<file path="src/rtl/alarm_ctrl.sv">
// rtl/alarm_ctrl.sv - alarm edit/arm/ring sequencer with auto-stop and optional snooze
// Optional feature macro: ALARM_SNOOZE_EN builds the SNOOZE state and snooze counter.
module alarm_ctrl #(
   parameter int unsigned RING_SECS  = 60,
   parameter int unsigned SNOOZE_MIN = 5
) (
   input  logic       clk,
   input  logic       reset_,
   input  logic       tick_1s_i,
   input  logic       btn_set_i,
   input  logic       btn_inc_i,
   input  logic       btn_stop_i,
   input  logic       btn_snooze_i,
   input  logic [3:0] tim_d3_i,
   input  logic [3:0] tim_d2_i,
   input  logic [3:0] tim_d1_i,
   input  logic [3:0] tim_d0_i,
   input  logic [3:0] alm_d3_i,
   input  logic [3:0] alm_d2_i,
   input  logic [3:0] alm_d1_i,
   input  logic [3:0] alm_d0_i,
   output logic [3:0] set_d3_o,
   output logic [3:0] set_d2_o,
   output logic [3:0] set_d1_o,
   output logic [3:0] set_d0_o,
   output logic       ld_o,
   output logic       buzzer_o,
   output logic [2:0] state_o
);

   typedef enum logic [2:0] {
      S_IDLE   = 3'd0,
      S_EDIT_H = 3'd1,
      S_EDIT_M = 3'd2,
      S_ARMED  = 3'd3,
      S_RING   = 3'd4,
      S_SNOOZE = 3'd5
   } state_t;

   localparam logic [7:0] RING_LAST = 8'(RING_SECS - 1);

   state_t     state_q, state_d;
   logic [3:0] hr_t_q, hr_t_d, hr_u_q, hr_u_d;
   logic [3:0] mn_t_q, mn_t_d, mn_u_q, mn_u_d;
   logic [3:0] hr_inc_t, hr_inc_u, mn_inc_t, mn_inc_u;
   logic       match, match_q, match_d;
   logic       ld_q, ld_d, ld_dly_q;
   logic       buzzer_q, buzzer_d;
   logic [7:0] ring_cnt_q, ring_cnt_d;
   logic       ring_done;
   logic       entering;

`ifdef ALARM_SNOOZE_EN
   localparam logic [11:0] SNZ_LAST = 12'(SNOOZE_MIN * 60 - 1);
   logic [11:0] snz_cnt_q, snz_cnt_d;
   logic        snz_done;
`else
   localparam int unsigned SNZ_TICKS_UNUSED = SNOOZE_MIN * 60;
   logic snooze_btn_unused;
   assign snooze_btn_unused = btn_snooze_i;
`endif

   assign match = (tim_d3_i == alm_d3_i) && (tim_d2_i == alm_d2_i) &&
                  (tim_d1_i == alm_d1_i) && (tim_d0_i == alm_d0_i);

   // BCD increment with 23:xx and xx:59 wrap to zero
   always_comb begin
      hr_inc_t = hr_t_q;
      hr_inc_u = hr_u_q + 4'd1;
      if (hr_t_q == 4'd2 && hr_u_q == 4'd3) begin
         hr_inc_t = 4'd0;
         hr_inc_u = 4'd0;
      end else if (hr_u_q == 4'd9) begin
         hr_inc_t = hr_t_q + 4'd1;
         hr_inc_u = 4'd0;
      end
      mn_inc_t = mn_t_q;
      mn_inc_u = mn_u_q + 4'd1;
      if (mn_t_q == 4'd5 && mn_u_q == 4'd9) begin
         mn_inc_t = 4'd0;
         mn_inc_u = 4'd0;
      end else if (mn_u_q == 4'd9) begin
         mn_inc_t = mn_t_q + 4'd1;
         mn_inc_u = 4'd0;
      end
   end

   always_comb begin
      state_d   = state_q;
      hr_t_d    = hr_t_q;
      hr_u_d    = hr_u_q;
      mn_t_d    = mn_t_q;
      mn_u_d    = mn_u_q;
      ring_done = tick_1s_i && (ring_cnt_q == RING_LAST);
`ifdef ALARM_SNOOZE_EN
      snz_done  = tick_1s_i && (snz_cnt_q == SNZ_LAST);
`endif
      case (state_q)
         S_IDLE: begin
            if (btn_set_i) state_d = S_EDIT_H;
         end
         S_EDIT_H: begin
            if (btn_stop_i)     state_d = S_IDLE;
            else if (btn_set_i) state_d = S_EDIT_M;
            else if (btn_inc_i) begin
               hr_t_d = hr_inc_t;
               hr_u_d = hr_inc_u;
            end
         end
         S_EDIT_M: begin
            if (btn_stop_i)     state_d = S_IDLE;
            else if (btn_set_i) state_d = S_ARMED;
            else if (btn_inc_i) begin
               mn_t_d = mn_inc_t;
               mn_u_d = mn_inc_u;
            end
         end
         S_ARMED: begin
            if (btn_stop_i)               state_d = S_IDLE;
            else if (match && !match_q)   state_d = S_RING;
            else if (btn_set_i)           state_d = S_EDIT_H;
         end
         S_RING: begin
            if (btn_stop_i)        state_d = S_ARMED;
`ifdef ALARM_SNOOZE_EN
            else if (btn_snooze_i) state_d = S_SNOOZE;
`endif
            else if (ring_done)    state_d = S_ARMED;
         end
`ifdef ALARM_SNOOZE_EN
         S_SNOOZE: begin
            if (btn_stop_i)    state_d = S_ARMED;
            else if (snz_done) state_d = S_RING;
         end
`endif
         default: state_d = S_IDLE;
      endcase

      entering = (state_d != state_q);

      ring_cnt_d = ring_cnt_q;
      if (entering)                           ring_cnt_d = 8'd0;
      else if (state_q == S_RING && tick_1s_i) ring_cnt_d = ring_cnt_q + 8'd1;
`ifdef ALARM_SNOOZE_EN
      snz_cnt_d = snz_cnt_q;
      if (entering)                             snz_cnt_d = 12'd0;
      else if (state_q == S_SNOOZE && tick_1s_i) snz_cnt_d = snz_cnt_q + 12'd1;
`endif

      // Storage output is zero during the first loaded cycle, so the edge detector is held off then too
      match_d = match;
      if (entering && state_d == S_ARMED)      match_d = 1'b1;
      else if (state_q == S_ARMED && !ld_dly_q) match_d = 1'b1;

      ld_d     = (state_d == S_ARMED) || (state_d == S_RING) || (state_d == S_SNOOZE);
      buzzer_d = (state_d == S_RING);
   end

   always_ff @(posedge clk or negedge reset_) begin
      if (!reset_) begin
         state_q    <= S_IDLE;
         hr_t_q     <= 4'd0;
         hr_u_q     <= 4'd0;
         mn_t_q     <= 4'd0;
         mn_u_q     <= 4'd0;
         match_q    <= 1'b1;
         ld_q       <= 1'b0;
         ld_dly_q   <= 1'b0;
         buzzer_q   <= 1'b0;
         ring_cnt_q <= 8'd0;
      end else begin
         state_q    <= state_d;
         hr_t_q     <= hr_t_d;
         hr_u_q     <= hr_u_d;
         mn_t_q     <= mn_t_d;
         mn_u_q     <= mn_u_d;
         match_q    <= match_d;
         ld_q       <= ld_d;
         ld_dly_q   <= ld_q;
         buzzer_q   <= buzzer_d;
         ring_cnt_q <= ring_cnt_d;
      end
   end

`ifdef ALARM_SNOOZE_EN
   always_ff @(posedge clk or negedge reset_) begin
      if (!reset_) snz_cnt_q <= 12'd0;
      else         snz_cnt_q <= snz_cnt_d;
   end
`endif

   assign set_d3_o = hr_t_q;
   assign set_d2_o = hr_u_q;
   assign set_d1_o = mn_t_q;
   assign set_d0_o = mn_u_q;
   assign ld_o     = ld_q;
   assign buzzer_o = buzzer_q;
   assign state_o  = state_q;

endmodule

</file>
<file path="config.mk">
export PLATFORM = ihp-sg13g2
export DESIGN_NAME = alarm_ctrl
export DESIGN_NICKNAME = d
export VERILOG_FILES = /design/src/rtl/alarm_ctrl.sv
export SDC_FILE = /design/constraint.sdc
export NUM_CORES = 1
export LEC_CHECK = 0
export BUFFER_PORTS_ARGS = -buffer_cell sg13g2_buf_2
export CAP_MARGIN = 20
export CORE_ASPECT_RATIO = 0.6
export CORE_UTILIZATION = 35
export DETAILED_ROUTE_END_ITERATION = 8
export PLACE_DENSITY = 0.55
export REMOVE_ABC_BUFFERS = 1
export SLEW_MARGIN = 20
export SYNTH_ARGS = -nofsm -noshare
export SYNTH_HDL_FRONTEND = slang
export SYNTH_SLANG_ARGS = --single-unit
</file>
<file path="constraint.sdc">
create_clock -name clk -period 3.85 [get_ports clk]
set_clock_uncertainty 0.15 [all_clocks]
set_input_delay 0.77 -clock clk [delete_from_list [all_inputs] [get_ports clk]]
set_output_delay 0.77 -clock clk [all_outputs]
set_load 0.01 [all_outputs]
</file>
==> flow_summary.yaml, run 1 <==
power_and_ir_drop:
  total_leakage_power_nw: 332
  internal_power_uw: 685
  power_uw: 906
  ir_drop_mv: 1.64
  sw_frac_of_total_pct: 24.3
  combPwrFrac_pct: 22.9
  p_seq_share_pct: 59.5
  switchingPower_uw: 220
  clock_power_share_pct: 17.6
  p_per_area_mw_per_mm2: 230
die:
  num_tap_cells: 0
  die_area_mm2: 0.0178
  top_level_ports: 60
  die-height_um: 110
  die_x_um: 161
  coreArea_mm2: 0.00900
  initial_core_util_pct: 36.9
  placementRows: 19
placement:
  numPortBuffers: 58
  gp_congestion: 0.486
  placed_area_mm2: 0.00380
  dp_hpwl_um: 5260
setup_path:
  path_max_fanout: 8
  worst_setup_path_end_kind: "register"
  crit_type: "in -> reg"
  cpMaxStageDelayCell: "a22oi_1"
  startpoint_type: "input port"
  worst_ep_arrival_time_ns: 1.97
  worstPathRequired_ns: 3.79
  cpMostUsedCell: "or2_1"
  path_cells: "buf_2 > buf_1 > or2_1 > o21ai_1 > a221oi_1 > or2_1 > a22oi_1 > nor2_1"
  cpPeakStageDelay_ns: 0.30
synthesis:
  synth_cells: 200
  yosys_warnings: 1
  synth_common_cells: "dfrbpq_1 (30), xnor2_1 (24), nor2_1 (17)"
  synth.area.top_cells: "dfrbpq_1 (44%), xnor2_1 (10%), nor2_1 (3.7%)"
  synth_top_area_share_pct: 44.3
  synth_area_mm2: 0.00332
  yosys.area.top_type: "dfrbpq_1"
  ys_seq_elements: 30
  yosysSeqAreaShare_pct: 44.3
  ys.flop_type: "dfrbpq_1"
  ys_types: 34
  syn_avg_cell_area_um2: 16.6
  synth.most_common_cell: "dfrbpq_1"
sta:
  rsz0062_at_grt: "false"
  tns_ns: 0
  period_share_pct: 52.7
  hold_viol_final: 0
  timing.fmax_ghz: 0.493
  slew_viol_final: 0
  finalCriticalPeriod_ns: 2.03
  final-setup-viol-count: 0
  worst_pin_slew_ns: 0.375
  drv_fanout: 0
  slew_headroom_pct: 85.0
global_routing:
  antenna_found_initial: 0
  grt_pass1_vias: 1697
  grt_pass1_wl_um: 10500
  grt_max_degree: 9
  grt_overflow: 0
  grt_util_all_layers_pct: 5.27
finish:
  design_area_mm2: 0.00394
  antenna_cells: 0
  layout-drive-gt1-share_pct: 27.7
  area_growth_pct: 18.8
  final_nets: 310
clocking:
  cts_hold_buffers: 0
  path_clk_slew_ns: 0.04
  post_cts_resize_count: 0
  cts_buffer_depth: 2
  numCtsBuffers: 9
  cts_tree: "built"
  htree_levels: 3
  cts_sinks: 30
  clk_latency_ns: 0.22
  cts_setup_buffers: 0
  cts-root-buf: "buf_4"
detailed_routing:
  antenna_left: 0
  drt_iter0_drc: 36
  routed_via_density: 5.65
  wire_per_inst_um: 23.6
  totalWireLength_um: 6410
  dr.pass1.iters: 3
  remaining_drc_errors: 0
  vias: 1531
job:
  cap_viol_max_count: 0
hold_path:
  min_path_type: "reg -> reg"
run_status:
  status: "finished clean"
[layout by cell type, fill, tap and decap left out]
master	netlist	layout
dfrbpq_1	30	30
buf_4	0	9
buf_1	1	7
a22oi_1	3	3
nor2_1	17	17
or4_1	2	2
or2_1	3	3
a221oi_1	4	4
nand3_1	9	9
nor3_1	4	4
and2_2	1	1
and2_1	6	6
nor3_2	1	1
nand2_1	16	16
o21ai_1	11	11
nor4_2	2	2
nor2_2	1	1
buf_2	2	58
and4_1	1	1
a21o_1	3	3
a21oi_1	11	11
and3_1	1	1
xnor2_1	24	24
nand4_1	5	5
nor4_1	2	2
nor2b_1	5	5
nand3b_1	2	2
inv_1	10	12
nor2b_2	2	2
nand2b_2	1	1
mux2_1	6	6
nand2b_1	4	4
xor2_1	8	8
[metal layers]
| layer | vias to the layer above | GRT usage (%) | routed length [um] |
|---|---|---|---|
| Metal5 | - | 0 | 0 |
| Metal4 | 0 | 0 | 39 |
| Metal3 | 5 | 9.22 | 2950 |
| Metal2 | 678 | 12.2 | 3420 |
| Metal1 | 848 | - | - |
[cell families after synthesis]
group / Yosys count / share of synthesized area (%)
buf+inv: 15 / 4.48
flops: 30 / 44.3
mux: 6 / 3.28
compound gates: 32 / 9.89
xor+xnor: 32 / 14.0
simple gates: 85 / 24.1
[flip-flops by register name (all words and copies together) (netlist names)]
name and flops:
ring_cnt_q 8, set_d0_o 4, set_d1_o 4, set_d2_o 4, set_d3_o 4, state_o 3
ld_dly_q 1, ld_o 1, match_q 1
[power groups by stage]
stage	registers, mW	logic (mW)	clock network, mW
after floorplan	0.547	0.113	0
after global placement	0.545	0.208	0
after detailed placement	0.545	0.209	0
after CTS	0.541	0.210	0.165
after global routing	0.548	0.230	0.181
final	0.539	0.208	0.160
[final cells by class]
class                   instances  area [um2]
repair buffers                 65         577
clock inverters                 2        10.9
clock buffers                   9         131
fillers                       557        5050
flip-flops and latches         30        1470
inverters                      10        54.4
multi-input cells             155        1700
[critical path: cells and delay by family]
kind | cells | cell delay, ns
AND/OR/NAND/NOR | 3 | 0.37
buffers and inverters | 2 | 0.23
AO/OA/AOI/OAI | 3 | 0.59
[worst paths after layout]
kind                                 start       endpoint  slack (ns)  cells past startpoint
min in group asynchronous           reset_    set_d1_o[0]        0.61                      1
worst min register to register        ld_o       ld_dly_q        0.05                      0
worst min-delay path                  ld_o       ld_dly_q        0.05                      0
worst max-delay path            btn_stop_i  ring_cnt_q[3]        1.82                      8
max in group asynchronous           reset_  ring_cnt_q[5]        2.23                      4
worst max register to register  state_o[0]  ring_cnt_q[3]        2.20                      6
[metrics by stage]
stage | cells | util, % | setup slack, ns | hold WS (ns)
final | 271 | 43.8 | 1.82 | 0.0532
after global routing | 271 | 43.8 | 1.75 | 0.0687
after CTS | 271 | 43.8 | 1.81 | 0.0570
after detailed placement | 260 | 42.3 | 1.57 | 0.0515
after global placement | 260 | 42.3 | 1.57 | 0.0586
after floorplan | 195 | - | 1.98 | 0.0671
Power figures use the tool's default switching activity.
==> inputs of run 2 (changes only) <==
--- a/config.mk
+++ b/config.mk
@@ -10,7 +10,7 @@
 export CORE_ASPECT_RATIO = 0.6
 export CORE_UTILIZATION = 35
 export DETAILED_ROUTE_END_ITERATION = 8
-export PLACE_DENSITY = 0.55
+export PLACE_DENSITY = 0.58
 export REMOVE_ABC_BUFFERS = 1
 export SLEW_MARGIN = 20
 export SYNTH_ARGS = -nofsm -noshare
==> constraint.sdc (replaced) <==
create_clock -name clk -period 1.8 [get_ports clk]
set_clock_uncertainty 0.15 [all_clocks]
set_input_delay 0.36 -clock clk [delete_from_list [all_inputs] [get_ports clk]]
set_output_delay 0.36 -clock clk [all_outputs]
set_load 0.01 [all_outputs]
==> flow_summary.yaml, run 2 (synthesis results as in run 1) <==
run_status:
  status: "finished clean"
detailed_routing:
  vias: 1597
  routed_via_density: 5.77
  wire_per_inst_um: 23.5
  totalWireLength_um: 6510
  dr.pass1.iters: 4
  remaining_drc_errors: 0
  drt_iter0_drc: 56
  antenna_left: 0
finish:
  final_cell_mix: "buf_2 (60), dfrbpq_1 (30), xnor2_1 (24), nor2_1 (17), nand2_1 (16)"
  final_nets: 316
  final_common_cell: "buf_2"
  antenna_cells: 0
  area_growth_pct: 20.2
  utilization_pct: 44.4
  layout-drive-gt1-share_pct: 27.8
  largest_reg_flops: 8
  design_area_mm2: 0.00399
  largest_register: "ring_cnt_q"
setup_path:
  r2r-start: "state_o[0]"
  crit_type: "reg -> reg"
  startpoint_type: "register"
  worst_setup_path_end_kind: "register"
  cp-startpoint: "state_o[0]"
  worst_ep_arrival_time_ns: 1.44
  rrSetupSlack_ns: 0.32
  path_max_fanout: 8
  worstPathRequired_ns: 1.75
sta:
  drv_fanout: 0
  slew_viol_final: 0
  final-setup-viol-count: 0
  slew_headroom_pct: 89.5
  timing.fmax_ghz: 0.674
  finalCriticalPeriod_ns: 1.48
  period_share_pct: 82.4
  rsz0062_at_grt: "false"
  worst_pin_slew_ns: 0.264
  whs_ns: 0.0556
  tns_ns: 0
  hold_viol_final: 0
clocking:
  htree_levels: 3
  cts_hold_buffers: 0
  cts-root-buf: "buf_4"
  post_cts_resize_count: 0
  clk_latency_ns: 0.22
  cts_buffer_depth: 2
  path_clk_slew_ns: 0.04
  cts_setup_buffers: 0
  cts_sinks: 30
  cts_tree: "built"
  numCtsBuffers: 9
job:
  cap_viol_max_count: 0
power_and_ir_drop:
  ir_drop_mv: 5.67
  power_mw: 1.95
  total_leakage_power_nw: 330
  p_per_area_mw_per_mm2: 490
global_routing:
  antenna_found_initial: 0
  grt_max_degree: 9
  grt_pass1_wl_um: 10600
  grt_util_all_layers_pct: 5.26
  grt_overflow: 0
  grt_pass1_vias: 1766
placement:
  gp_congestion: 0.473
  placed_area_mm2: 0.00385
  dp_hpwl_um: 5280
  numPortBuffers: 58
die:
  top_level_ports: 60
  die_area_mm2: 0.0178
  initial_core_util_pct: 36.9
  num_tap_cells: 0
  die_x_um: 161
  placementRows: 19
  die-height_um: 110
  coreArea_mm2: 0.00900
hold_path:
  min_path_type: "reg -> reg"
  hold_path.startpoint: "ld_o"
-- run 2: where the power goes --
| part | internal [mW] | switching, mW | total (mW) |
|---|---|---|---|
| clock | 0.186 | 0.158 | 0.344 |
| combinational | 0.230 | 0.232 | 0.462 |
| sequential | 1.06 | 0.0894 | 1.15 |
-- run 2: worst paths after layout --
kind	end	cells past startpoint
setup / recovery	ring_cnt_q[3]	8
hold / removal	ld_dly_q	0
setup reg to reg	ring_cnt_q[3]	8
hold reg to reg	ld_dly_q	0
max in group asynchronous	ld_o	3
min in group asynchronous	ring_cnt_q[2]	1
-- run 2: area by class of cell --
| cell class | instances | area (um2) |
|---|---|---|
| Clock inverter | 2 | 10.9 |
| Multi-Input combinational cell | 155 | 1700 |
| Sequential cell | 30 | 1470 |
| Clock buffer | 9 | 131 |
| Inverter | 10 | 54.4 |
| Timing Repair Buffer | 71 | 624 |
| Fill cell | 566 | 5010 |
-- run 2: per-stage QoR --
stage,setup WS [ns],std cells
after floorplan,0.342,195
after global placement,0.203,266
after detailed placement,0.194,266
after CTS,0.340,277
after global routing,0.222,277
final,0.316,277
-- run 2: critical path, cell delays in order (launching register included) --
cell	delay, ns
dfrbpq_1	0.25
buf_1	0.13
nand2_1	0.08
o21ai_1	0.21
a221oi_1	0.13
or2_1	0.13
a22oi_1	0.09
buf_2	0.14
nor2_1	0.05
-- run 2: metal layers --
| metal | GRT usage, % | wire [um] | vias to the layer above |
|---|---|---|---|
| Metal1 | - | - | 860 |
| Metal2 | 12.3 | 3570 | 717 |
| Metal3 | 9.13 | 2890 | 18 |
| Metal4 | 0.0259 | 47 | 2 |
| Metal5 | 0 | 9 | - |
==> inputs of run 3 (changes only) <==
--- a/config.mk
+++ b/config.mk
@@ -5,6 +5,7 @@
 export SDC_FILE = /design/constraint.sdc
 export NUM_CORES = 1
 export LEC_CHECK = 0
+export ABC_AREA = 1
 export BUFFER_PORTS_ARGS = -buffer_cell sg13g2_buf_2
 export CAP_MARGIN = 20
 export CORE_ASPECT_RATIO = 0.6
==> constraint.sdc (replaced) <==
create_clock -name clk -period 1.3 [get_ports clk]
set_clock_uncertainty 0.15 [all_clocks]
set_input_delay 0.26 -clock clk [delete_from_list [all_inputs] [get_ports clk]]
set_output_delay 0.26 -clock clk [all_outputs]
set_load 0.01 [all_outputs]
==> flow_summary.yaml, run 3 <==
sta:
  slew_viol_final: 0
  finalCriticalPeriod_ns: 1.36
  worst_pin_slew_ns: 0.193
  slew_headroom_pct: 92.3
  setup_slack_ns: -0.0583
  rsz0062_at_grt: "true"
  timing.fmax_ghz: 0.736
  final-setup-viol-count: 12
  period_share_pct: 104
  tns_ns: -0.362
  hold_viol_final: 0
  drv_fanout: 0
clocking:
  numCtsBuffers: 9
  clk_latency_ns: 0.22
  cts_hold_buffers: 0
  cts_buffer_depth: 2
  cts-root-buf: "buf_4"
  cts_sinks: 30
  htree_levels: 3
  cts_tree: "built"
  path_clk_slew_ns: 0.04
placement:
  dpl.cell_count: 318
  gp_congestion: 0.471
  placed_area_mm2: 0.00408
  numPortBuffers: 58
  dp_hpwl_um: 5460
synthesis:
  yosysSeqAreaShare_pct: 47.5
  synth_compound_area_share_pct: 5.62
  yosys_warnings: 1
  synth_common_cells: "dfrbpq_1 (30), xnor2_1 (26), inv_1 (23)"
  ys_seq_elements: 30
  synth_top_area_share_pct: 47.5
  synth_xor_area_share_pct: 13.6
  synth_mux_area_share_pct: 0
  ys.flop_type: "dfrbpq_1"
  yosys.area.top_type: "dfrbpq_1"
  synth.area.top_cells: "dfrbpq_1 (47%), xnor2_1 (12%), nor3_1 (5.6%)"
  ys_types: 27
  syn_avg_cell_area_um2: 15.6
  synth_cells: 199
  synth_area_mm2: 0.00310
  synthSimpleGateAreaFrac_pct: 27.7
  synth.most_common_cell: "dfrbpq_1"
  synth_comb_area_leader: "simple AND/OR/NAND/NOR gates"
setup_path:
  r2r-start: "state_o[1]"
  cp-startpoint: "state_o[1]"
  worst_setup_path_end_kind: "register"
  crit_path_end: "ring_cnt_q[6]"
  rrSetupSlack_ns: -0.06
  worst_r2r_path_depth: 9
  reg2reg_to: "ring_cnt_q[6]"
  path_max_fanout: 3
  worst_ep_arrival_time_ns: 1.30
  path_delay_family: "simple AND/OR/NAND/NOR gates"
  cp_num_cells: 9
  crit_type: "reg -> reg"
  path_cells: "buf_2 > nor3_2 > nand2_2 > nor2_2 > and2_1 > nand3_1 > buf_1 > xor2_1 > nor3_1"
  worst-path-buf-inv: 2
  cpPeakStageDelay_ns: 0.19
  worstPathRequired_ns: 1.24
  startpoint_type: "register"
  cpMaxStageDelayCell: "dfrbpq_2"
finish:
  n_fill_cell: 488
  largest_reg_flops: 8
  antenna_cells: 0
  final_cell_mix: "buf_1 (69), buf_2 (67), xnor2_1 (26), dfrbpq_1 (26), inv_1 (25)"
  final_common_cell: "buf_1"
  design_area_mm2: 0.00452
  stdcell_count: 347
  layout-drive-gt1-share_pct: 36.6
  area_growth_pct: 46.1
  largest_register: "ring_cnt_q"
  final_nets: 386
detailed_routing:
  remaining_drc_errors: 0
  vias: 1737
  totalWireLength_um: 6920
  dr.pass1.iters: 4
  drt_iter0_drc: 65
  routed_via_density: 5.01
  antenna_left: 0
  wire_per_inst_um: 19.9
run_status:
  violations: "setup timing"
  status: "finished with violations"
die:
  die_area_mm2: 0.0169
  initial_core_util_pct: 37.6
  top_level_ports: 60
  num_tap_cells: 0
  coreArea_mm2: 0.00823
  placementRows: 18
  die_x_um: 156
  die-height_um: 108
global_routing:
  grt_overflow: 0
  grt_util_all_layers_pct: 5.74
  grt_pass1_vias: 1808
  grt_pass1_wl_um: 10600
  antenna_found_initial: 0
  grt_max_degree: 9
power_and_ir_drop:
  p_per_area_mw_per_mm2: 620
  total_leakage_power_nw: 255
  ir_drop_mv: 6.05
job:
  cap_viol_max_count: 0
hold_path:
  min_path_type: "reg -> reg"
[run 3: layout make-up]
type	instances	area, um2	area share [%]
clock buffer	9	131	2.89
clock inverter	2	10.9	0.241
inverter	27	169	3.73
multi-input combinational	141	1580	34.9
sequential	30	1480	32.7
timing repair buffer	138	1160	25.6
[run 3: power breakdown]
group / internal, mW / total (mW) / switching [mW]
sequential: 1.44 / 1.50 / 0.0633
combinational: 0.385 / 0.826 / 0.441
clock: 0.257 / 0.475 / 0.218
total: 2.08 / 2.81 / 0.722
[run 3: worst min-delay path by stage]
stage	from	endpoint	slack [ns]	depth (start not counted)
floorplan	ld_o	ld_dly_q	0.07	0
global placement	ld_o	ld_dly_q	0.04	0
detailed placement	ld_o	ld_dly_q	0.05	0
CTS	ld_o	ld_dly_q	0.06	0
global route	ld_o	ld_dly_q	0.06	0
finish	ld_o	ld_dly_q	0.06	0
[run 3: metrics by stage]
stage	power (mW)	setup slack (ns)	hold WS [ns]	utilization (%)
floorplan	1.83	-0.0548	0.0671	-
global placement	2.22	-0.239	0.0445	49.6
detailed placement	2.23	-0.250	0.0492	49.6
CTS	2.78	-0.0282	0.0595	53.5
global route	2.96	-0.161	0.0599	55.0
finish	2.81	-0.0583	0.0576	55.0
[run 3: layer usage]
layer	vias up	global-route usage (%)	wire [um]
Metal1	967	-	-
Metal2	740	13.1	3560
Metal3	30	10.2	3260
Metal4	0	0	98
Metal5	-	0	0
[run 3: cell families after synthesis]
kind of cell | Yosys count
and+or+nand+nor | 94
DFF | 30
buffers and inverters | 28
xor gates and xnor gates | 29
AOI/OAI and AO/OA | 18
[run 3: what timing repair did]
| action | in CTS | in global routing |
|---|---|---|
| setup buffers | 13 | 5 |
| pin swaps | 13 | 6 |
| gates resized for setup | 14 | 23 |
| setup endpoints to repair | 11 | 21 |
